Note: the PDK is modified. The flow below ran on IHP SG13G2 with a modified .lib file, in which the cells' delays, pin capacitances and power were randomly rescaled. The results are therefore not those of the original IHP SG13G2. The other PDK files (.lef, .gds, wire RC) are unchanged.

$ cat src/rtl/cdc_event_scheduler_pkg.sv
`default_nettype none
// ============================================================================
// Module   : cdc_event_scheduler_pkg
// Purpose  : Shared state enumeration and default parameter constants for
//            the CDC event scheduler and its round-robin arbiter.
// Revision : 1.0 - initial release
// ============================================================================
package cdc_event_scheduler_pkg;

  localparam int unsigned C_N_REQ_DEFAULT          = 4;
  localparam int unsigned C_DATA_W_DEFAULT         = 8;
  localparam int unsigned C_TIMEOUT_CYCLES_DEFAULT = 1024;

  typedef enum logic [1:0] {
    ST_IDLE     = 2'd0,
    ST_WAIT_ACK = 2'd1,
    ST_ERR      = 2'd2
  } state_t;

endpackage : cdc_event_scheduler_pkg
`default_nettype wire

$ cat src/rtl/cdc_event_scheduler_rr_arbiter.sv
`default_nettype none
// ============================================================================
// Module   : rr_arbiter
// Purpose  : Purely combinational round-robin selector. The search starts at
//            last_i+1 and wraps, so the most recent winner has lowest priority.
// Ports    : req_i   - request vector
//            last_i  - index of the previous winner
//            gnt_o   - one-hot grant
//            idx_o   - binary index of the winner
//            valid_o - at least one request present
// Revision : 1.0 - initial release
// ============================================================================
module rr_arbiter
  import cdc_event_scheduler_pkg::*;
#(
  parameter int unsigned N_REQ = C_N_REQ_DEFAULT
) (
  input  logic [N_REQ-1:0]         req_i,
  input  logic [$clog2(N_REQ)-1:0] last_i,
  output logic [N_REQ-1:0]         gnt_o,
  output logic [$clog2(N_REQ)-1:0] idx_o,
  output logic                     valid_o
);

  localparam int unsigned IDX_W = $clog2(N_REQ);

  logic [IDX_W-1:0] w_cand;

  always_comb begin
    gnt_o   = '0;
    idx_o   = '0;
    valid_o = 1'b0;
    w_cand  = '0;
    // Offsets 1..N_REQ visit every requester once, ending on last_i itself.
    for (int k = 1; k <= int'(N_REQ); k++) begin
      w_cand = IDX_W'((int'(last_i) + k) % int'(N_REQ));
      if (!valid_o && req_i[w_cand]) begin
        valid_o = 1'b1;
        idx_o   = w_cand;
      end
    end
    if (valid_o) begin
      gnt_o[idx_o] = 1'b1;
    end
  end

endmodule : rr_arbiter
`default_nettype wire

$ cat src/rtl/cdc_event_scheduler.sv
`default_nettype none
// ============================================================================
// Module   : cdc_event_scheduler
// Purpose  : Collects one-cycle event requests from N_REQ sources, buffers one
//            payload per source, and forwards them one at a time over a
//            toggle-handshake CDC channel using round-robin arbitration.
// Ports    : i_clk, i_rst (async, active high)
//            i_req/i_data        - per-requester event + payload
//            i_ack_toggle        - synchronized return toggle
//            i_clr_err           - clears overflow flags, resyncs from ERR
//            o_req_toggle/o_data/o_src_id - in-flight event
//            o_pending/o_overflow - per-requester status
//            o_done/o_busy/o_err  - transaction status
// Config   : define CDC_EVENT_SCHEDULER_TIMEOUT_EN to add the ack timeout
//            counter and the ERR recovery path.
// Revision : 1.0 - initial release
// ============================================================================
module cdc_event_scheduler
  import cdc_event_scheduler_pkg::*;
#(
  parameter int unsigned N_REQ          = C_N_REQ_DEFAULT,
  parameter int unsigned DATA_W         = C_DATA_W_DEFAULT,
  parameter int unsigned TIMEOUT_CYCLES = C_TIMEOUT_CYCLES_DEFAULT
) (
  input  logic                      i_clk,
  input  logic                      i_rst,
  input  logic [N_REQ-1:0]          i_req,
  input  logic [N_REQ*DATA_W-1:0]   i_data,
  input  logic                      i_ack_toggle,
  input  logic                      i_clr_err,
  output logic                      o_req_toggle,
  output logic [DATA_W-1:0]         o_data,
  output logic [$clog2(N_REQ)-1:0]  o_src_id,
  output logic [N_REQ-1:0]          o_pending,
  output logic [N_REQ-1:0]          o_overflow,
  output logic                      o_done,
  output logic                      o_busy,
  output logic                      o_err
);

  localparam int unsigned IDX_W = $clog2(N_REQ);

  state_t             state_q, state_d;
  logic [N_REQ-1:0]   pending_q, pending_d;
  logic [N_REQ-1:0]   overflow_q, overflow_d;
  logic [DATA_W-1:0]  buf_q [N_REQ];
  logic               toggle_q, toggle_d;
  logic [DATA_W-1:0]  data_q, data_d;
  logic [IDX_W-1:0]   src_q, src_d;
  logic [IDX_W-1:0]   last_q, last_d;
  logic               done_q, done_d;

  logic [N_REQ-1:0]   w_gnt;
  logic [IDX_W-1:0]   w_idx;
  logic               w_valid;
  logic [N_REQ-1:0]   w_clr_mask;
  logic [N_REQ-1:0]   w_accept;
  logic               w_timeout;

  rr_arbiter #(.N_REQ(N_REQ)) u_arb (
    .req_i   (pending_q),
    .last_i  (last_q),
    .gnt_o   (w_gnt),
    .idx_o   (w_idx),
    .valid_o (w_valid)
  );

  // A request is accepted when its slot is free, or when the slot is being
  // granted this very edge (the new request replaces the outgoing one).
  assign w_accept   = i_req & (~pending_q | w_clr_mask);
  assign pending_d  = (pending_q & ~w_clr_mask) | i_req;
  assign overflow_d = i_clr_err ? '0 : (overflow_q | (i_req & ~w_accept));

  always_comb begin
    state_d    = state_q;
    toggle_d   = toggle_q;
    data_d     = data_q;
    src_d      = src_q;
    last_d     = last_q;
    done_d     = 1'b0;
    w_clr_mask = '0;
    case (state_q)
      ST_IDLE: begin
        if (w_valid) begin
          toggle_d   = ~toggle_q;
          data_d     = buf_q[w_idx];
          src_d      = w_idx;
          last_d     = w_idx;
          w_clr_mask = w_gnt;
          state_d    = ST_WAIT_ACK;
        end
      end
      ST_WAIT_ACK: begin
        if (i_ack_toggle == toggle_q) begin
          done_d  = 1'b1;
          state_d = ST_IDLE;
        end else if (w_timeout) begin
          state_d = ST_ERR;
        end
      end
      ST_ERR: begin
        // A late ack closes the transaction silently; otherwise a clear
        // realigns our toggle with the far side so the channel is usable.
        if (i_ack_toggle == toggle_q) begin
          state_d = ST_IDLE;
        end else if (i_clr_err) begin
          toggle_d = i_ack_toggle;
          state_d  = ST_IDLE;
        end
      end
      default: state_d = ST_IDLE;
    endcase
  end

  always_ff @(posedge i_clk or posedge i_rst) begin
    if (i_rst) begin
      state_q    <= ST_IDLE;
      pending_q  <= '0;
      overflow_q <= '0;
      toggle_q   <= 1'b0;
      data_q     <= '0;
      src_q      <= '0;
      last_q     <= IDX_W'(N_REQ - 1);
      done_q     <= 1'b0;
    end else begin
      state_q    <= state_d;
      pending_q  <= pending_d;
      overflow_q <= overflow_d;
      toggle_q   <= toggle_d;
      data_q     <= data_d;
      src_q      <= src_d;
      last_q     <= last_d;
      done_q     <= done_d;
    end
  end

  generate
    for (genvar gi = 0; gi < int'(N_REQ); gi++) begin : g_buf
      always_ff @(posedge i_clk or posedge i_rst) begin
        if (i_rst) begin
          buf_q[gi] <= '0;
        end else if (w_accept[gi]) begin
          buf_q[gi] <= i_data[gi*DATA_W +: DATA_W];
        end
      end
    end
  endgenerate

`ifdef CDC_EVENT_SCHEDULER_TIMEOUT_EN
  localparam int unsigned CNT_W = (TIMEOUT_CYCLES > 1) ? $clog2(TIMEOUT_CYCLES) : 1;
  logic [CNT_W-1:0] cnt_q, cnt_d;

  // Counts WAIT_ACK cycles; restarts from zero on every fresh grant.
  assign cnt_d     = (state_q == ST_WAIT_ACK) ? (cnt_q + 1'b1) : '0;
  assign w_timeout = (cnt_q == CNT_W'(TIMEOUT_CYCLES - 1));
  assign o_err     = (state_q == ST_ERR);

  always_ff @(posedge i_clk or posedge i_rst) begin
    if (i_rst) begin
      cnt_q <= '0;
    end else begin
      cnt_q <= cnt_d;
    end
  end
`else
  assign w_timeout = 1'b0;
  assign o_err     = 1'b0;
  wire w_unused_timeout = (TIMEOUT_CYCLES != 0);
`endif

  assign o_req_toggle = toggle_q;
  assign o_data       = data_q;
  assign o_src_id     = src_q;
  assign o_pending    = pending_q;
  assign o_overflow   = overflow_q;
  assign o_done       = done_q;
  assign o_busy       = (state_q != ST_IDLE);

endmodule : cdc_event_scheduler
`default_nettype wire
$ cat config.mk
export PLATFORM = ihp-sg13g2
export DESIGN_NAME = cdc_event_scheduler
export DESIGN_NICKNAME = d
export VERILOG_FILES = /design/src/rtl/cdc_event_scheduler_pkg.sv /design/src/rtl/cdc_event_scheduler_rr_arbiter.sv /design/src/rtl/cdc_event_scheduler.sv
export SDC_FILE = /design/constraint.sdc
export NUM_CORES = 1
export LEC_CHECK = 0
export ABC_CLOCK_PERIOD_IN_PS = 1700
export BUFFER_PORTS_ARGS = -buffer_cell sg13g2_buf_4
export CAP_MARGIN = 20
export CORE_ASPECT_RATIO = 0.7
export CORE_UTILIZATION = 40
export DETAILED_ROUTE_END_ITERATION = 12
export GPL_ROUTABILITY_DRIVEN = 0
export GPL_TIMING_DRIVEN = 0
export LIB_FILES = /design/modified/sg13g2_stdcell_typ_1p20V_25C.lib
export PLACE_DENSITY = 0.66
export SYNTH_ARGS = -nofsm -noshare
export SYNTH_HDL_FRONTEND = slang
export SYNTH_SLANG_ARGS = --single-unit
$ cat constraint.sdc
create_clock -name i_clk -period 1.7 [get_ports i_clk]
set_input_delay 0.34 -clock i_clk [delete_from_list [all_inputs] [get_ports i_clk]]
set_output_delay 0.34 -clock i_clk [all_outputs]
set_load 0.01 [all_outputs]
$ cat ihp-sg13g2_excerpts/config.mk
# Excerpt of ihp-sg13g2/config.mk
# A value set with ?= is a default, which the design's own settings replace.
export DONT_USE_CELLS += \
sg13g2_lgcp_1 \
sg13g2_sighold \
sg13g2_slgcp_1 \
sg13g2_dfrbp_2
export MIN_ROUTING_LAYER    ?= Metal2
export MAX_ROUTING_LAYER    ?= Metal5
$ cat ihp-sg13g2_excerpts/tech.lef
# Excerpt of ihp-sg13g2/lef/sg13g2_tech.lef
LAYER Metal2
  TYPE ROUTING ;
  DIRECTION VERTICAL ;
  PITCH 0.48 ;
  WIDTH 0.20 ;
END Metal2
LAYER Metal3
  TYPE ROUTING ;
  DIRECTION HORIZONTAL ;
  PITCH 0.42 ;
  WIDTH 0.20 ;
END Metal3
LAYER Metal4
  TYPE ROUTING ;
  DIRECTION VERTICAL ;
  PITCH 0.48 ;
  WIDTH 0.20 ;
END Metal4
LAYER Metal5
  TYPE ROUTING ;
  DIRECTION HORIZONTAL ;
  PITCH 0.42 ;
  WIDTH 0.20 ;
END Metal5
# Excerpt of ihp-sg13g2/lef/sg13g2_stdcell.lef
SITE CoreSite
  CLASS CORE ;
  SIZE 0.48 BY 3.78 ;
END CoreSite
$ cat ihp-sg13g2_excerpts/setRC.tcl
# Excerpt of ihp-sg13g2/setRC.tcl
# kohm/um and pF/um, for estimates until the routed wires are extracted.
set_layer_rc -layer Metal2 -resistance 2.53519E-03 -capacitance 1.69121E-04
set_layer_rc -layer Metal3 -resistance 1.54329E-03 -capacitance 1.82832E-04
set_layer_rc -layer Metal4 -resistance 6.31424E-04 -capacitance 1.66454E-04
set_layer_rc -layer Metal5 -resistance 6.84051E-04 -capacitance 8.57431E-05
set_wire_rc -signal -resistance 2.07259E-03 -capacitance 1.73072E-04
set_wire_rc -clock -resistance 2.48603E-03 -capacitance 1.44812E-04
$ cat ihp-sg13g2_excerpts/modified/cells.lib
/* modified .lib: these are not the original PDK's values */
/* An excerpt, not the whole library; the values are the modified ones that the flow read. Cells:
   for some kinds of gate, the type with the most instances after synthesis (run 1). It also covers
   part of the worst setup path after synthesis (run 1). Delay tables are given for some arcs of
   that path, cut to the rows and columns near its slews and loads. Where several tables fit an
   arc's edges, the slowest sets its delay; tables that set no delay on this path are left out.
   Further tables are examples, with their first few index points only. Other cells, attributes and
   tables are omitted. */
/* /design/modified/sg13g2_stdcell_typ_1p20V_25C.lib (modified) */
library (sg13g2_stdcell_typ_1p20V_25C) {
  delay_model : table_lookup;
  capacitive_load_unit (1,pf);
  leakage_power_unit : "1pW";
  time_unit : "1ns";
  voltage_unit : "1V";
  nom_voltage : 1.2;
  power_lut_template (POWER_7x7ds1) {
    variable_1 : input_transition_time;
    variable_2 : total_output_net_capacitance;
  }
  lu_table_template (TIMING_DELAY_7x7ds1) {
    variable_1 : input_net_transition;
    variable_2 : total_output_net_capacitance;
  }
  power_lut_template (passive_POWER_7x1ds1) {
    variable_1 : input_transition_time;
  }
  cell (sg13g2_a21o_1) {
    area : 12.7008;
    cell_leakage_power : 161.462;
    pin (X) {
      direction : "output";
      function : "((A1*A2)+B1)";
      timing () {
        related_pin : "B1";
        timing_sense : positive_unate;
        timing_type : combinational;
        when : "(A1 * !A2)";
        cell_fall (TIMING_DELAY_7x7ds1) {
          index_1 ("0.0186, 0.0966");
          index_2 ("0.001, 0.0234, 0.039");
          values ( \
            "0.0793234, 0.136183, 0.167817", \
            "0.107844, 0.165031, 0.196945" \
          );
        }
      }
    }
    pin (A1) {
      direction : "input";
      capacitance : 0.00255453;
      rise_capacitance : 0.00254738;
      fall_capacitance : 0.00256168;
    }
    pin (A2) {
      direction : "input";
      capacitance : 0.0026389;
      rise_capacitance : 0.00268031;
      fall_capacitance : 0.00259748;
    }
    pin (B1) {
      direction : "input";
      capacitance : 0.00247373;
      rise_capacitance : 0.0025342;
      fall_capacitance : 0.00241327;
    }
  }
  cell (sg13g2_and2_1) {
    area : 9.072;
    cell_leakage_power : 90.8226;
    pin (X) {
      direction : "output";
      function : "(A*B)";
      timing () {
        related_pin : "A";
        timing_sense : positive_unate;
        timing_type : combinational;
        cell_rise (TIMING_DELAY_7x7ds1) {
          index_1 ("0.0186, 0.0966");
          index_2 ("0.001, 0.0234, 0.039");
          values ( \
            "0.0855238, 0.174256, 0.230633", \
            "0.127048, 0.217036, 0.273315" \
          );
        }
      }
    }
    pin (A) {
      direction : "input";
      capacitance : 0.00223745;
      rise_capacitance : 0.00223905;
      fall_capacitance : 0.00223585;
    }
    pin (B) {
      direction : "input";
      capacitance : 0.00223179;
      rise_capacitance : 0.00227876;
      fall_capacitance : 0.00218481;
    }
  }
  cell (sg13g2_buf_1) {
    area : 7.2576;
    cell_leakage_power : 60.6744;
    pin (X) {
      direction : "output";
      function : "A";
    }
    pin (A) {
      direction : "input";
      capacitance : 0.00226339;
      rise_capacitance : 0.00229273;
      fall_capacitance : 0.00223405;
    }
  }
  cell (sg13g2_buf_2) {
    area : 9.072;
    pin (X) {
      direction : "output";
      function : "A";
      timing () {
        related_pin : "A";
        timing_sense : positive_unate;
        timing_type : combinational;
        cell_fall (TIMING_DELAY_7x7ds1) {
          index_1 ("0.0186, 0.0966, 0.174");
          index_2 ("0.001, 0.0468");
          values ( \
            "0.0518905, 0.104183", \
            "0.0827294, 0.136127", \
            "0.103005, 0.158021" \
          );
        }
      }
    }
    pin (A) {
      direction : "input";
      capacitance : 0.00261926;
      rise_capacitance : 0.002663;
      fall_capacitance : 0.00257552;
    }
  }
  cell (sg13g2_dfrbpq_1) {
    area : 48.9888;
    cell_leakage_power : 255.258;
    pin (Q) {
      direction : "output";
      function : "IQ";
      timing () {
        related_pin : "CLK";
        timing_sense : non_unate;
        timing_type : rising_edge;
        cell_fall (TIMING_DELAY_7x7ds1) {
          index_1 ("0.0186, 0.0966");
          index_2 ("0.001, 0.0234, 0.039");
          values ( \
            "0.182056, 0.246759, 0.287603", \
            "0.226435, 0.291287, 0.332292" \
          );
        }
      }
    }
    pin (CLK) {
      direction : "input";
      capacitance : 0.0034898;
      rise_capacitance : 0.00374138;
      fall_capacitance : 0.00319628;
      internal_power () {
        rise_power (passive_POWER_7x1ds1) {
          index_1 ("0.0186, 0.0966");
          values ( \
            "0.00662808, 0.0063963" \
          );
        }
      }
    }
    pin (D) {
      direction : "input";
      capacitance : 0.00178872;
      rise_capacitance : 0.00177601;
      fall_capacitance : 0.00180145;
    }
    pin (RESET_B) {
      direction : "input";
      capacitance : 0.00640919;
      rise_capacitance : 0.0064217;
      fall_capacitance : 0.00639876;
    }
    ff (IQ,IQN) {
      clear : "RESET_B'";
      clocked_on : "CLK";
      next_state : "D";
    }
  }
  cell (sg13g2_inv_1) {
    area : 5.4432;
    cell_leakage_power : 31.5016;
    pin (Y) {
      direction : "output";
      function : "!(A)";
      timing () {
        related_pin : "A";
        timing_sense : negative_unate;
        timing_type : combinational;
        cell_rise (TIMING_DELAY_7x7ds1) {
          index_1 ("0.0186, 0.0966");
          index_2 ("0.001, 0.0234");
          values ( \
            "0.0205647, 0.0848969", \
            "0.0398334, 0.127379" \
          );
        }
      }
    }
    pin (A) {
      direction : "input";
      capacitance : 0.00329757;
      rise_capacitance : 0.00335708;
      fall_capacitance : 0.00323807;
    }
  }
  cell (sg13g2_mux2_1) {
    area : 18.144;
    cell_leakage_power : 150.267;
    pin (X) {
      direction : "output";
      function : "(!S*A0)+(S*A1)";
      timing () {
        related_pin : "S";
        timing_sense : negative_unate;
        timing_type : combinational;
        when : "(A0 * !A1)";
        cell_fall (TIMING_DELAY_7x7ds1) {
          index_1 ("0.0186, 0.0966");
          index_2 ("0.001, 0.0234, 0.039");
          values ( \
            "0.180189, 0.266089, 0.313054", \
            "0.22359, 0.309396, 0.35652" \
          );
        }
      }
      internal_power () {
        related_pin : "S";
        rise_power (POWER_7x7ds1) {
          index_1 ("0.0186, 0.0966");
          index_2 ("0.001, 0.0234");
          values ( \
            "0.00753372, 0.00784962", \
            "0.00745791, 0.00775779" \
          );
        }
      }
    }
    pin (A0) {
      direction : "input";
      capacitance : 0.00330885;
      rise_capacitance : 0.00335938;
      fall_capacitance : 0.00325832;
    }
    pin (A1) {
      direction : "input";
      capacitance : 0.00343269;
      rise_capacitance : 0.00348301;
      fall_capacitance : 0.00338236;
    }
    pin (S) {
      direction : "input";
      capacitance : 0.00600987;
      rise_capacitance : 0.00606494;
      fall_capacitance : 0.0059548;
    }
  }
  cell (sg13g2_nand2_1) {
    area : 7.2576;
    cell_leakage_power : 60.9342;
    pin (Y) {
      direction : "output";
      function : "!(A*B)";
      timing () {
        related_pin : "A";
        timing_sense : negative_unate;
        timing_type : combinational;
        cell_rise (TIMING_DELAY_7x7ds1) {
          index_1 ("0.0186, 0.0966, 0.174");
          index_2 ("0.001, 0.0234");
          values ( \
            "0.022718, 0.0868603", \
            "0.0437056, 0.129513", \
            "0.0541793, 0.163308" \
          );
        }
      }
    }
    pin (A) {
      direction : "input";
      capacitance : 0.00285707;
      rise_capacitance : 0.00289836;
      fall_capacitance : 0.00281578;
    }
    pin (B) {
      direction : "input";
      capacitance : 0.00294834;
      rise_capacitance : 0.00306507;
      fall_capacitance : 0.0028316;
    }
  }
  cell (sg13g2_nor2b_1) {
    area : 9.072;
    cell_leakage_power : 79.4574;
    pin (Y) {
      direction : "output";
      function : "!(A+!B_N)";
      timing () {
        related_pin : "B_N";
        timing_sense : positive_unate;
        timing_type : combinational;
        cell_fall (TIMING_DELAY_7x7ds1) {
          index_1 ("0.0186, 0.0966");
          index_2 ("0.001, 0.0234");
          values ( \
            "0.0754287, 0.144536", \
            "0.118174, 0.188794" \
          );
        }
      }
    }
    pin (A) {
      direction : "input";
      capacitance : 0.00344971;
      rise_capacitance : 0.00353691;
      fall_capacitance : 0.0033625;
    }
    pin (B_N) {
      direction : "input";
      capacitance : 0.0026738;
      rise_capacitance : 0.00270943;
      fall_capacitance : 0.00263817;
    }
  }
  cell (sg13g2_o21ai_1) {
    area : 9.072;
    cell_leakage_power : 69.652;
    pin (Y) {
      direction : "output";
      function : "!((A1+A2)*B1)";
      timing () {
        related_pin : "A1";
        timing_sense : negative_unate;
        timing_type : combinational;
        cell_rise (TIMING_DELAY_7x7ds1) {
          index_1 ("0.0186, 0.0966");
          index_2 ("0.001, 0.0234, 0.039");
          values ( \
            "0.062831, 0.210209, 0.311125", \
            "0.0896274, 0.24067, 0.341852" \
          );
        }
      }
      internal_power () {
        related_pin : "B1";
        rise_power (POWER_7x7ds1) {
          index_1 ("0.0186, 0.0966");
          index_2 ("0.001, 0.0234, 0.039");
          values ( \
            "0.00153626, 0.00200214, 0.00199522", \
            "0.00139714, 0.00178803, 0.00182338" \
          );
        }
      }
    }
    pin (A1) {
      direction : "input";
      capacitance : 0.00316926;
      rise_capacitance : 0.00325633;
      fall_capacitance : 0.00308218;
    }
    pin (A2) {
      direction : "input";
      capacitance : 0.00314016;
      rise_capacitance : 0.00331589;
      fall_capacitance : 0.00296444;
    }
    pin (B1) {
      direction : "input";
      capacitance : 0.00301705;
      rise_capacitance : 0.00310164;
      fall_capacitance : 0.00293246;
    }
  }
  cell (sg13g2_or2_1) {
    area : 9.072;
    cell_leakage_power : 105.703;
    pin (X) {
      direction : "output";
      function : "(A+B)";
      timing () {
        related_pin : "A";
        timing_sense : positive_unate;
        timing_type : combinational;
        cell_rise (TIMING_DELAY_7x7ds1) {
          index_1 ("0.0186, 0.0966, 0.174");
          index_2 ("0.001, 0.0234, 0.039");
          values ( \
            "0.0704584, 0.152926, 0.207217", \
            "0.116913, 0.200035, 0.254393", \
            "0.146871, 0.23108, 0.285386" \
          );
        }
      }
    }
    pin (A) {
      direction : "input";
      capacitance : 0.00320937;
      rise_capacitance : 0.00319709;
      fall_capacitance : 0.00322165;
    }
    pin (B) {
      direction : "input";
      capacitance : 0.00298626;
      rise_capacitance : 0.00305365;
      fall_capacitance : 0.00291885;
    }
  }
  cell (sg13g2_tielo) {
    area : 7.2576;
    cell_leakage_power : 44.543;
    pin (L_LO) {
      direction : "output";
      function : "0";
    }
  }
  cell (sg13g2_xnor2_1) {
    area : 14.5152;
    cell_leakage_power : 149.971;
    pin (Y) {
      direction : "output";
      function : "!(A^B)";
      timing () {
        related_pin : "A";
        timing_sense : non_unate;
        timing_type : combinational;
        cell_rise (TIMING_DELAY_7x7ds1) {
          index_1 ("0.0186, 0.0966, 0.174");
          index_2 ("0.001, 0.0234, 0.039");
          values ( \
            "0.0625555, 0.214377, 0.317799", \
            "0.0942285, 0.25137, 0.355211", \
            "0.113904, 0.283322, 0.388059" \
          );
        }
      }
    }
    pin (A) {
      direction : "input";
      capacitance : 0.00635262;
      rise_capacitance : 0.00639013;
      fall_capacitance : 0.00631512;
    }
    pin (B) {
      direction : "input";
      capacitance : 0.00574979;
      rise_capacitance : 0.00577386;
      fall_capacitance : 0.00572572;
    }
  }
}
Results with the modified .lib:
After elaboration in Yosys (flattened, before gate mapping)
Cells that the tools add are included.

Multipliers: 0. Magnitude comparators: 7. Bitwise logic cells: 11. Muxes and demuxes: 35. Reductions and logical operators: 13. Shift operators: 0. Equality and inequality tests: 8. $add $sub $neg: 4. Divide/modulo/power cells: 0.

Operators by type and width (count): binary-select mux 8 bit (select 2 bit) (1); two-way mux 2 bit (8); two-way mux 8 bit (2); < comparator 2 x 3 -> 1 bit, second input constant (5); two-way mux 1 bit (14); bitwise AND 4 bit (3); two-way mux 4 bit (3); inverter 4 bit (3); bitwise OR 4 bit (3); binary-select mux 1 bit (select 2 bit) (4); != test 2 bit, second input constant (3); one-hot mux 2 bit (3 select lines) (1); adder 2 x 1 -> 2 bit, second input constant (2); adder 2 bit, second input constant (2); logical AND 1 bit (4); AND reduction 4 bit (1); nonzero test 2 bit (2); >= comparator 3 bit, second input constant (1); zero test 1 bit (3); != test 3 bit, second input constant (1); inverter 2 -> 3 bit (1); AND reduction 3 bit (1); demux 1 bit (select 2 bit) (1); == test 2 x 1 -> 1 bit, second input constant (1); other kinds (8) (8).

Register bits: 56. Bits in latches: 0. Memories: 0. Input port bits: 40. Memory bits (writable): 0. Memory bits (read-only): 0.

Logic depth before layout (Yosys ltp)
Gate-level depths: netlist (run 1).

Word-level depth: 25. Depth in mapped cells: 8. Gate-level depth less buffers: 5.

Cells and area by module
Synthesis (run 1) repeated with hierarchy kept, for this count alone.

Cell total of the unflattened synthesis: 199. Area, all modules: 4710.1 µm².

By module, submodules not included: cdc_event_scheduler (times used 1, sequential area each 2694.4 µm², cells each 165, area an instance 4321.9 µm²); rr_arbiter (times used 1, sequential area each 0.0 µm², cells each 34, area an instance 388.2 µm²).

Worst setup path before layout (run 1)
OpenSTA, ideal clock, no wires.

Path type: flip-flop to flip-flop. Start point: register pending_q[3], in the netlist o_pending[3]. End point: register data_q[1], in the netlist o_data[1]. Slack: 0.494 ns. Stages on the path, launching flop included: 8. Path buffers: 2. Data required time: 1.551 ns. Data arrival time: 1.057 ns. Setup time: 0.149 ns. Cell sequence: dfrbpq_1 -> buf_2 -> nor2b_1 -> a21o_1 -> a221oi_1 -> buf_2 -> mux2_1 -> a22oi_1.

Longest elaborated chain between the ends: 16.

RTL lines: from (decl) (RTL line cdc_event_scheduler.sv:44) `logic [N_REQ-1:0] pending_q, pending_d;`; from (signal assigned) (RTL line cdc_event_scheduler.sv:127) `pending_q <= pending_d;`; binary-select mux 1 bit (select 2 bit) (RTL line cdc_event_scheduler_rr_arbiter.sv:37) `if (!valid_o && req_i[w_cand]) begin`; two-way mux 1 bit (not written as such) (RTL line cdc_event_scheduler_rr_arbiter.sv:37); two-way mux 1 bit (RTL line cdc_event_scheduler_rr_arbiter.sv:37); zero test 1 bit (RTL line cdc_event_scheduler_rr_arbiter.sv:37); logical AND 1 bit (RTL line cdc_event_scheduler_rr_arbiter.sv:37); two-way mux 1 bit (RTL line cdc_event_scheduler_rr_arbiter.sv:37); zero test 1 bit (RTL line cdc_event_scheduler_rr_arbiter.sv:37); logical AND 1 bit (RTL line cdc_event_scheduler_rr_arbiter.sv:37); two-way mux 1 bit (RTL line cdc_event_scheduler_rr_arbiter.sv:37); zero test 1 bit (RTL line cdc_event_scheduler_rr_arbiter.sv:37); logical AND 1 bit (RTL line cdc_event_scheduler_rr_arbiter.sv:37); two-way mux 2 bit (RTL line cdc_event_scheduler_rr_arbiter.sv:37); inverter 2 -> 3 bit (not written as such) (RTL line cdc_event_scheduler.sv:86) `data_d = buf_q[w_idx];`; binary-select mux 8 bit (select 2 bit) (RTL line cdc_event_scheduler.sv:86); two-way mux 8 bit (not written as such) (2 in a row) (RTL line cdc_event_scheduler.sv:86); to (signal assigned) (RTL line cdc_event_scheduler.sv:130) `data_q <= data_d;`; to (decl) (RTL line cdc_event_scheduler.sv:48) `logic [DATA_W-1:0] data_q, data_d;`.

Parallel ways exist; a longest one is shown, timed or not. The select of a mux whose other input is x is not followed. A chain may end at the register's enable or synchronous reset.

Worst setup path in the final report (run 1)
Start point: register pending_q[3], in the netlist o_pending[3]. End point: register toggle_q, in the netlist o_req_toggle.

Longest elaborated chain between the ends: 14.

RTL lines: binary-select mux 1 bit (select 2 bit) (RTL line cdc_event_scheduler_rr_arbiter.sv:37); two-way mux 1 bit (not written as such) (RTL line cdc_event_scheduler_rr_arbiter.sv:37); two-way mux 1 bit (RTL line cdc_event_scheduler_rr_arbiter.sv:37); zero test 1 bit (RTL line cdc_event_scheduler_rr_arbiter.sv:37); logical AND 1 bit (RTL line cdc_event_scheduler_rr_arbiter.sv:37); two-way mux 1 bit (RTL line cdc_event_scheduler_rr_arbiter.sv:37); zero test 1 bit (RTL line cdc_event_scheduler_rr_arbiter.sv:37); logical AND 1 bit (RTL line cdc_event_scheduler_rr_arbiter.sv:37); two-way mux 1 bit (RTL line cdc_event_scheduler_rr_arbiter.sv:37); zero test 1 bit (RTL line cdc_event_scheduler_rr_arbiter.sv:37); logical AND 1 bit (RTL line cdc_event_scheduler_rr_arbiter.sv:37); two-way mux 1 bit (*) (RTL line cdc_event_scheduler_rr_arbiter.sv:37); != test 2 x 1 -> 1 bit (no line) (*); AND reduction 4 bit (no line) (*); to (signal assigned) (RTL line cdc_event_scheduler.sv:129) `toggle_q <= toggle_d;`; to (decl) (RTL line cdc_event_scheduler.sv:47) `logic toggle_q, toggle_d;`.

Every way passes the cells marked *; elsewhere a longest branch is shown, timed or not. The select of a mux whose other input is x is not followed.

The excerpt's cells in the synthesized netlist (run 1)
Instances and area: dfrbpq_1 (count 55, total area 2694.4 µm²); mux2_1 (count 33, total area 598.8 µm²); inv_1 (count 31, total area 168.7 µm²); o21ai_1 (count 28, total area 254.0 µm²); nand2_1 (count 19, total area 137.9 µm²); a21o_1 (count 16, total area 203.2 µm²); and2_1 (count 14, total area 127.0 µm²); nor2b_1 (count 6, total area 54.4 µm²); buf_1 (count 6, total area 43.5 µm²); buf_2 (count 5, total area 45.4 µm²); xnor2_1 (count 3, total area 43.5 µm²); or2_1 (count 2, total area 18.1 µm²); tielo (count 1, total area 7.3 µm²); types not in the excerpt (9) (count 54, total area 593.0 µm²); total (count 273, total area 4989.3 µm²).

Cell delays on the worst setup path before layout (run 1)
OpenSTA, ideal clock, no wires.

Path type: flip-flop to flip-flop. Clock arrival at the launching flip-flop: 0.0000 ns.

Arc by arc: dfrbpq_1 (pins CLK to Q, edge in and out rise to fall, input slew 0.0000 ns, load capacitance 0.0152 pF, cell delay 0.2124 ns); buf_2 (pins A to X, edge in and out fall to fall, input slew 0.0650 ns, load capacitance 0.0305 pF, cell delay 0.1043 ns); nor2b_1 (pins B_N to Y, edge in and out fall to fall, input slew 0.0503 ns, load capacitance 0.0052 pF, cell delay 0.1058 ns); a21o_1 (pins B1 to X, edge in and out fall to fall, input slew 0.0616 ns, load capacitance 0.0028 pF, cell delay 0.0995 ns); a221oi_1 (pins B1 to Y, edge in and out fall to rise, input slew 0.0241 ns, load capacitance 0.0027 pF, cell delay 0.0988 ns); buf_2 (pins A to X, edge in and out rise to rise, input slew 0.0920 ns, load capacitance 0.0508 pF, cell delay 0.1428 ns); mux2_1 (pins S to X, edge in and out rise to fall, input slew 0.0956 ns, load capacitance 0.0027 pF, cell delay 0.2296 ns); a22oi_1 (pins B1 to Y, edge in and out fall to rise, input slew 0.0460 ns, load capacitance 0.0018 pF, cell delay 0.0637 ns).

Data arrival time: 1.0570 ns. Data required time: 1.5511 ns. Slack: 0.4941 ns.

Results with the modified .lib:
==> qor.csv, run 1 <==
stage;metric;value;unit
cts;cts bufs inserted;9;
timing;Layout Skew;0.00479;ns
global_routing;GR Util All Layers;6.60;%
setup_path;register-to-register setup slack;0.15;ns
floorplanning;n_taps;0;
cts;CTS Sinks;55;
run_status;status;complete, no violations;
setup_path;Critical Path AT;1.59;ns
timing;Final min period;1.55;ns
timing;Final setup viols;0;
cts;post-CTS sizing;0;
timing;Slew @ Worst Pin;0.380;ns
global_routing;first-pass GRT wire length;15800;µm
yosys;sequential fraction of the synthesis area;54.0;%
finish;Layout Nets;406;
finish;diode count;0;
timing;Max Freq;644;MHz
timing;Max-slew headroom;84.8;%
cts;clock slew at reported path FFs;0.05;ns
timing;max-fanout violation count;0;
global_routing;grt total ovfl;0;
floorplanning;die width;168;µm
cts;setup repair bufs after CTS;0;
yosys;Mapped Area;0.00499;mm²
cts;CTS tree;done;
setup_path;slowest stage cell, crit path;dfrbpq_1;
floorplanning;standard-cell row count;24;
finish;end-of-flow core utilization;51.1;%
global_routing;GRT Metal3 Usage;11.8;%
yosys;Syn. warnings;1;
cts;CTS max path bufs;2;
setup_path;Crit path largest cell delay;0.25;ns
setup_path;Setup CP Type;reg -> reg;
yosys;flops & latches, synth;55;
floorplanning;die area;0.0216;mm²
timing;max-slew violation count;0;
setup_path;Crit path buffers/inverters;4;
power_and_ir_drop;power per cell area;695;mW/mm²
yosys;Post-Synthesis Cells;273;
timing;Hold Slack;0.265;ns
global_routing;initial antenna violation count;0;
yosys;Syn Area/Cell;18.3;µm²
cts;Worst-Skew Late Latency;0.20;ns
routing;DRT antenna net count;0;
routing;Starting DRT DRC Count;109;
setup_path;worst-path cell chain;buf_2 -> buf_1 -> nor3_1 -> and2_1 -> or2_1 -> buf_2 -> buf_1 -> xnor2_1;
setup_path;CP endpoint kind;flop;
power_and_ir_drop;static leakage;300;nW
global_routing;pin count of the biggest net entering global routing;9;
routing;DRC errors left;0;
setup_path;CP Launch Type;flop;
yosys;Yosys top cell by area;dfrbpq_1;
routing;DR vias;2163;
routing;Via density;5.93;
timing;RSZ-0062 raised after global routing;false;
routing;routed len/inst;26.9;µm
cts;Root Buffer;buf_4;
floorplanning;height of the die;128;µm
timing;Final Hold Viols;0;
routing;Post-Route WL;9810;µm
global_routing;vias in the first global route;2377;
finish;Layout area overhead;23.6;%
setup_path;WP data required;1.73;ns
timing;Fin Setup TNS;0;ns
floorplanning;Ports;62;
cts;CTS H-Tree Depth;3;
setup_path;crit-path leading delay family;simple AND/OR/NAND/NOR gates;
timing;fin crit share;91.4;%
hold_path;Hold/Removal Path Class;in -> reg;
floorplanning;core area;0.0121;mm²
yosys;unique cell type count in the Yosys netlist;22;
power_and_ir_drop;VDD IR max;18100;µV
setup_path;CP Max Fanout;8;
global_routing;GR Util Metal4;0;%
global_routing;layer with the highest usage;Metal2;
finish;layout cell share with drive strength beyond 1;23.0;%
flow_run;max-cap viol count;0;
cts;Hold-fix buffers, CTS;0;
floorplanning;Starting Density;41.4;%
yosys;top post-synthesis cells by area;dfrbpq_1 54%, mux2_1 12%, o21ai_1 5.1%;
routing;router iterations before antenna repair;4;
placed_design;dpl hpwl;8100;µm
yosys;Synth top area share;54.0;%
global_routing;Metal2 global-route usage;14.9;%
placed_design;port bufs;60;
yosys;Syn Nets;313;
==> synthesized netlist by cell type <==
| cell | instances |
|---|---|
| buf_4 | 4 |
| o21ai_1 | 28 |
| a21o_1 | 16 |
| nor2b_1 | 6 |
| buf_2 | 5 |
| nand2_1 | 19 |
| inv_1 | 31 |
| dfrbpq_1 | 55 |
| xnor2_1 | 3 |
| or2_1 | 2 |
| nor2_1 | 6 |
| a22oi_1 | 9 |
| mux2_1 | 33 |
| nand2b_1 | 4 |
| a221oi_1 | 11 |
| nor3_1 | 1 |
| nand3_1 | 7 |
| a21oi_2 | 3 |
| a21oi_1 | 9 |
| and2_1 | 14 |
| tielo | 1 |
| buf_1 | 6 |
==> sequential cells by signal (all words and copies together), names as in the netlist <==
signal and count:
o_done 1, buf_q 32, state_q 1, o_data 8
o_pending 4, last_q 2, o_req_toggle 1, o_src_id 2
o_overflow 4
==> per-layer routing <==
layer | routed length (µm) | vias to the layer above
Metal1 | - | 1168
Metal2 | 4700 | 972
Metal3 | 5020 | 23
Metal4 | 87 | 0
Metal5 | 0 | -
==> worst paths after layout <==
kind | startpoint | end | cells past startpoint
worst max-delay path | o_pending[3] | o_req_toggle | 8
worst min-delay path | i_clr_err | o_overflow[1] | 2
worst max register to register | o_pending[3] | o_req_toggle | 8
worst min register to register | o_overflow[1] | o_overflow[1] | 2
max in group asynchronous | i_rst | buf_q[2] | 6
min in group asynchronous | i_rst | o_data[3] | 4
==> per-stage QoR <==
step | power [W] | setup WS, ns | instance area [µm²] | instances
2_1_floorplan | 0.00303 | 0.494 | 4990 | 273
3_3_place_gp | 0.00368 | 0.242 | 5860 | 333
3_5_place_dp | 0.00379 | 0.103 | 6020 | 355
4_1_cts | 0.00433 | 0.0772 | 6170 | 365
5_1_grt | 0.00465 | 0.0298 | 6170 | 365
6_report | 0.00429 | 0.147 | 6170 | 365
==> layout make-up <==
class                      instances  area, µm²
buffer                            15        147
clock buffer                      10        145
fill                             687       5890
inverter                          31        171
multi-input combinational        171       1970
sequential                        55       2690
tie                                1       7.26
timing repair buffer              82       1030
==> logic make-up (layout without fill, tap and decap cells) <==
group                  count (synthesis)  after routing  share of synthesized area (%)
AO/OA/AOI/OAI                         76             76                           16.8
XOR/XNOR                               3              3                          0.873
buffers and inverters                 46            138                           6.33
flip-flops                            55             55                           54.0
multiplexers                          33             33                           12.0
other                                  1              1                          0.145
AND/OR/NAND/NOR                       59             59                           9.82
==> where the power goes <==
part / internal (W) / switching [W] / total, W
clock network: 0.000220 / 0.000301 / 0.000522
registers: 0.00155 / 0.000253 / 0.00180
logic: 0.000965 / 0.00100 / 0.00197
==> cells in the final DEF, fill, tap and decap left out, drive strengths merged, types with 11 or more instances in the layout <==
cell type and instances:
buf 107, dfrbpq 55, mux2 33, inv 31
o21ai 28, nand2 19, a21o 16, and2 14
a21oi 12, a221oi 11
(Power assumes the default switching activity.)
==> inputs of run 2 (changes only) <==
Settings changed: CORE_ASPECT_RATIO 0.7 to 1.5.
Results with the modified .lib:
==> run 2 against run 1 <==
Final area is essentially flat. Global-route usage is essentially flat. Non-clock buffer count shrank 1. Via count grew 0.60%.
==> qor.csv, run 2 (same netlist as run 1, synthesis figures left out) <==
stage;metric;value;unit
run_status;status;complete, no violations;
floorplanning;height of the die;172;µm
power_and_ir_drop;Clk pwr share;12.0;%
routing;DR WL Metal4;293;µm
finish;max reg flops;32;
routing;Via density;5.98;
floorplanning;n_taps;0;
finish;Layout Nets;405;
power_and_ir_drop;NetSw;0.00156;W
finish;most frequent cells in the layout;74 x buf_4, 55 x dfrbpq_1, 33 x mux2_1;
cts;clock slew at reported path FFs;0.04;ns
global_routing;grt total ovfl;0;
floorplanning;die area;0.0217;mm²
finish;register name with the most flops;buf_q;
floorplanning;Starting Density;41.6;%
timing;Slew @ Worst Pin;0.375;ns
finish;layout cell share with drive strength beyond 1;23.4;%
timing;Layout Skew;0.00468;ns
setup_path;CP Launch Type;flop;
placed_design;port bufs;60;
timing;Hold Slack;0.262;ns
floorplanning;Ports;62;
placed_design;Cell Area, Placed;0.00601;mm²
setup_path;reg2reg start;o_pending[1];
setup_path;Setup CP Type;reg -> reg;
power_and_ir_drop;static leakage;296;nW
power_and_ir_drop;switch share;36.3;%
finish;end-of-flow core utilization;51.4;%
power_and_ir_drop;combinational share of power;46.3;%
cts;setup repair bufs after CTS;0;
floorplanning;die width;126;µm
setup_path;crit path from;o_pending[1];
timing;fin crit share;93.1;%
power_and_ir_drop;power per cell area;697;mW/mm²
global_routing;vias in the first global route;2278;
setup_path;CP endpoint kind;flop;
hold_path;hold path start;i_clr_err;
cts;CTS tree;done;
power_and_ir_drop;Reg power frac;41.8;%
timing;Final setup viols;0;
power_and_ir_drop;VDD IR max;4650;µV
cts;Worst-Skew Late Latency;0.20;ns
global_routing;initial antenna violation count;0;
flow_run;max-cap viol count;0;
routing;max layer used;Metal4;
finish;diode count;0;
global_routing;GR Util All Layers;6.60;%
cts;Root Buffer;buf_4;
timing;Max Freq;632;MHz
placed_design;dpl hpwl;8040;µm
cts;CTS Sinks;55;
finish;most common cell after layout, fill and taps aside;buf_4;
setup_path;Reg2Reg Depth;9;
routing;Metal2 wire length;5690;µm
floorplanning;core area;0.0120;mm²
power_and_ir_drop;total power;0.00430;W
power_and_ir_drop;Internal Dissipation;0.00274;W
timing;RSZ-0062 raised after global routing;false;
routing;router iterations before antenna repair;4;
timing;Fin Setup TNS;0;ns
routing;routed len/inst;27.1;µm
cts;CTS H-Tree Depth;3;
timing;Final min period;1.58;ns
routing;DRC errors left;0;
timing;Max-slew headroom;85.0;%
setup_path;Critical Path AT;1.63;ns
hold_path;hold path cells;2;
finish;Finished Cell Area;0.00616;mm²
timing;max-fanout violation count;0;
global_routing;first-pass GRT wire length;15400;µm
timing;Final Hold Viols;0;
floorplanning;standard-cell row count;35;
routing;DRT antenna net count;0;
routing;Post-Route WL;9860;µm
hold_path;Hold/Removal Path Class;in -> reg;
routing;DR vias;2176;
setup_path;CP Max Fanout;8;
routing;Starting DRT DRC Count;152;
finish;Layout area overhead;23.5;%
routing;Metal3 wire length;3870;µm
global_routing;pin count of the biggest net entering global routing;9;
setup_path;WP data required;1.75;ns
cts;CTS max path bufs;2;
finish;Fill cells;687;
cts;cts bufs inserted;9;
timing;max-slew violation count;0;
## run 2: cell count changes in the layout (fill, tap and decap cells not counted)
cell / delta
buf_2: +1
buf_1: -2
## run 2: timing repair
action                     in CTS  in global routing
setup endpoints to repair       0                  5
gates resized for setup         0                  2
hold endpoints to repair        0                  0
hold buffers                    0                  0
## run 2: final timing paths
kind / slack, ns / endpoint
worst max-delay path: 0.12 / o_data[0]
worst max register to register: 0.12 / o_data[0]
max in group asynchronous: 0.53 / buf_q[14]
worst min register to register: 0.32 / o_overflow[1]
min in group asynchronous: 0.65 / o_pending[3]
worst min-delay path: 0.26 / o_overflow[1]
## run 2: worst max-delay path, stage by stage, from the launching register on
cell and delay (ns):
dfrbpq_1 0.23, buf_4 0.07, buf_1 0.11, nor3_1 0.27
and2_1 0.21, or2_1 0.11, buf_2 0.08, buf_1 0.16
a221oi_1 0.09, a22oi_1 0.09
## run 2: layer usage
metal	GRT usage, %	up-vias
Metal5	0	-
Metal4	0	0
Metal3	8.93	45
Metal2	18.7	967
Metal1	-	1164
## run 2: final cells by class
cell class	instances	area [µm²]	share of cell area, %
Tie cell	1	7.26	0.118
Inverter	31	171	2.77
Sequential cell	55	2690	43.7
Clock buffer	10	145	2.36
Timing Repair Buffer	81	1030	16.6
Buffer	15	149	2.41
Multi-Input combinational cell	171	1970	32.0
## run 2: power by group through the flow
stage | combinational, W | clock [W] | sequential, W
floorplan | 0.00126 | 0 | 0.00177
global placement | 0.00185 | 0 | 0.00183
finish | 0.00199 | 0.000514 | 0.00180
detailed placement | 0.00198 | 0 | 0.00182
CTS | 0.00199 | 0.000528 | 0.00181
global route | 0.00221 | 0.000575 | 0.00185
## run 2: through the flow
step / setup slack, ns / std cells
3_3_place_gp: 0.244 / 333
2_1_floorplan: 0.494 / 273
6_report: 0.118 / 364
3_5_place_dp: 0.120 / 354
4_1_cts: 0.0995 / 364
5_1_grt: 0.00877 / 364
==> inputs of run 3 (changes only) <==
Settings changed: RECOVER_POWER set to 100, SKIP_CTS_REPAIR_TIMING set to 1.
Results with the modified .lib:
==> run 3 against run 2 <==
Total power fell by 2.8%. Critical path depth unchanged. Worst hold slack is essentially flat. Critical path type unchanged. Critical endpoint unchanged.
==> qor.csv, run 3 (same netlist as run 1, synthesis figures left out) <==
stage;metric;value;unit
global_routing;GR Util Metal4;0;%
hold_path;Hold/Removal Path Class;in -> reg;
global_routing;pin count of the biggest net entering global routing;9;
routing;DRC errors left;0;
power_and_ir_drop;switch share;36.6;%
setup_path;Levels on crit path;9;
floorplanning;height of the die;172;µm
power_and_ir_drop;NetSw;0.00153;W
hold_path;hold path cells;2;
cts;CTS H-Tree Depth;3;
timing;Slew @ Worst Pin;0.341;ns
timing;Max Freq;639;MHz
setup_path;Critical Path AT;1.61;ns
setup_path;CP Max Fanout;8;
finish;max reg flops;32;
finish;most frequent cells in the layout;55 x dfrbpq_1, 50 x buf_4, 34 x buf_1;
timing;Final setup viols;0;
finish;most common cell after layout, fill and taps aside;dfrbpq_1;
routing;routed len/inst;26.9;µm
power_and_ir_drop;Internal Dissipation;0.00265;W
routing;Starting DRT DRC Count;151;
routing;router iterations before antenna repair;4;
floorplanning;standard-cell row count;35;
setup_path;slowest stage cell, crit path;nor3_1;
setup_path;CP endpoint kind;flop;
power_and_ir_drop;power per cell area;687;mW/mm²
timing;RSZ-0062 raised after global routing;false;
timing;Fin Setup TNS;0;ns
placed_design;dpl hpwl;8040;µm
placed_design;port bufs;60;
routing;DR vias;2168;
cts;CTS tree;done;
setup_path;most used cell, CP;buf_1;
finish;diode count;0;
cts;CTS Sinks;55;
setup_path;worst-path cell chain;buf_4 -> buf_1 -> nor3_1 -> and2_1 -> or2_1 -> buf_2 -> buf_1 -> a221oi_1 -> a22oi_1;
power_and_ir_drop;Reg power frac;42.6;%
routing;Post-Route WL;9810;µm
power_and_ir_drop;combinational share of power;45.0;%
floorplanning;core area;0.0120;mm²
routing;DRT antenna net count;0;
flow_run;max-cap viol count;0;
floorplanning;Starting Density;41.6;%
cts;clock slew at reported path FFs;0.04;ns
power_and_ir_drop;static leakage;296;nW
setup_path;crit-path leading delay family;simple AND/OR/NAND/NOR gates;
finish;layout cell share with drive strength beyond 1;15.9;%
finish;Layout area overhead;22.0;%
finish;Finished Cell Area;0.00609;mm²
global_routing;grt total ovfl;0;
setup_path;Crit path buffers/inverters;4;
floorplanning;n_taps;0;
global_routing;GR Util All Layers;6.60;%
global_routing;GRT Metal3 Usage;8.93;%
global_routing;initial antenna violation count;0;
floorplanning;die area;0.0217;mm²
global_routing;Metal2 global-route usage;18.7;%
setup_path;CP Launch Type;flop;
timing;max-fanout violation count;0;
power_and_ir_drop;Clk pwr share;12.4;%
timing;max-slew violation count;0;
global_routing;first-pass GRT wire length;15400;µm
timing;Max-slew headroom;86.4;%
run_status;status;complete, no violations;
finish;Layout Nets;405;
setup_path;Setup CP Type;reg -> reg;
finish;register name with the most flops;buf_q;
cts;CTS max path bufs;2;
cts;Root Buffer;buf_4;
timing;fin crit share;92.1;%
placed_design;Cell Area, Placed;0.00601;mm²
setup_path;WP data required;1.75;ns
floorplanning;die width;126;µm
timing;Hold Slack;0.262;ns
floorplanning;Ports;62;
global_routing;layer with the highest usage;Metal2;
timing;Final min period;1.57;ns
power_and_ir_drop;VDD IR max;4630;µV
routing;Via density;5.96;
timing;Layout Skew;0.00481;ns
setup_path;Reg2Reg Depth;9;
timing;Final Hold Viols;0;
setup_path;Crit path largest cell delay;0.27;ns
cts;cts bufs inserted;9;
cts;Worst-Skew Late Latency;0.20;ns
global_routing;vias in the first global route;2278;
## run 3: changes by cell type in the layout (fill, tap and decap cells not counted), moves of 2 or more
| cell | change |
|---|---|
| buf_4 | -24 |
| dlygate4sd2_1 | +15 |
| buf_1 | +9 |
| a21oi_1 | +2 |
| a21oi_2 | -2 |
## run 3: per-layer routing
layer | share of wire (%) | routed length [µm]
Metal5 | 0 | 0
Metal3 | 39 | 3820
Metal2 | 57 | 5540
Metal4 | 4.5 | 441
## run 3: path summary, 6_finish.rpt
path                               startpoint            end  slack (ns)
worst max-delay path             o_pending[1]      o_data[0]        0.13
worst min-delay path                i_clr_err  o_overflow[1]        0.26
worst max register to register   o_pending[1]      o_data[0]        0.13
worst min register to register  o_overflow[1]  o_overflow[1]        0.32
max in group asynchronous               i_rst      buf_q[14]        0.40
min in group asynchronous               i_rst   o_pending[2]        0.78
## run 3: power by group through the flow
stage | logic [W] | clock network, W | registers [W]
2_1_floorplan | 0.00126 | 0 | 0.00177
3_3_place_gp | 0.00185 | 0 | 0.00183
3_5_place_dp | 0.00198 | 0 | 0.00182
4_1_cts | 0.00199 | 0.000528 | 0.00181
5_1_grt | 0.00211 | 0.000575 | 0.00184
6_report | 0.00188 | 0.000516 | 0.00178
## run 3: area by class of cell
cell class                 count  area [µm²]
buffer                        15         134
clock buffer                  10         145
fill                         697        5920
inverter                      31         169
multi-input combinational    171        1960
sequential                    55        2690
tie                            1        7.26
timing repair buffer          81         974
## run 3: worst reg2reg max path, stage delays in order (launching register included)
cell and delay [ns]:
dfrbpq_1 0.22, buf_4 0.07, buf_1 0.11, nor3_1 0.27
and2_1 0.21, or2_1 0.11, buf_2 0.08, buf_1 0.16
a221oi_1 0.09, a22oi_1 0.09
## run 3: per-stage QoR
step	util, %	power, W	instances	worst slack [ns]
after floorplan	-	0.00303	273	0.494
after global placement	48.8	0.00368	333	0.244
after detailed placement	50.1	0.00380	354	0.120
after CTS	51.3	0.00432	364	0.0995
after global routing	50.7	0.00452	364	0.0176
final	50.7	0.00418	364	0.135
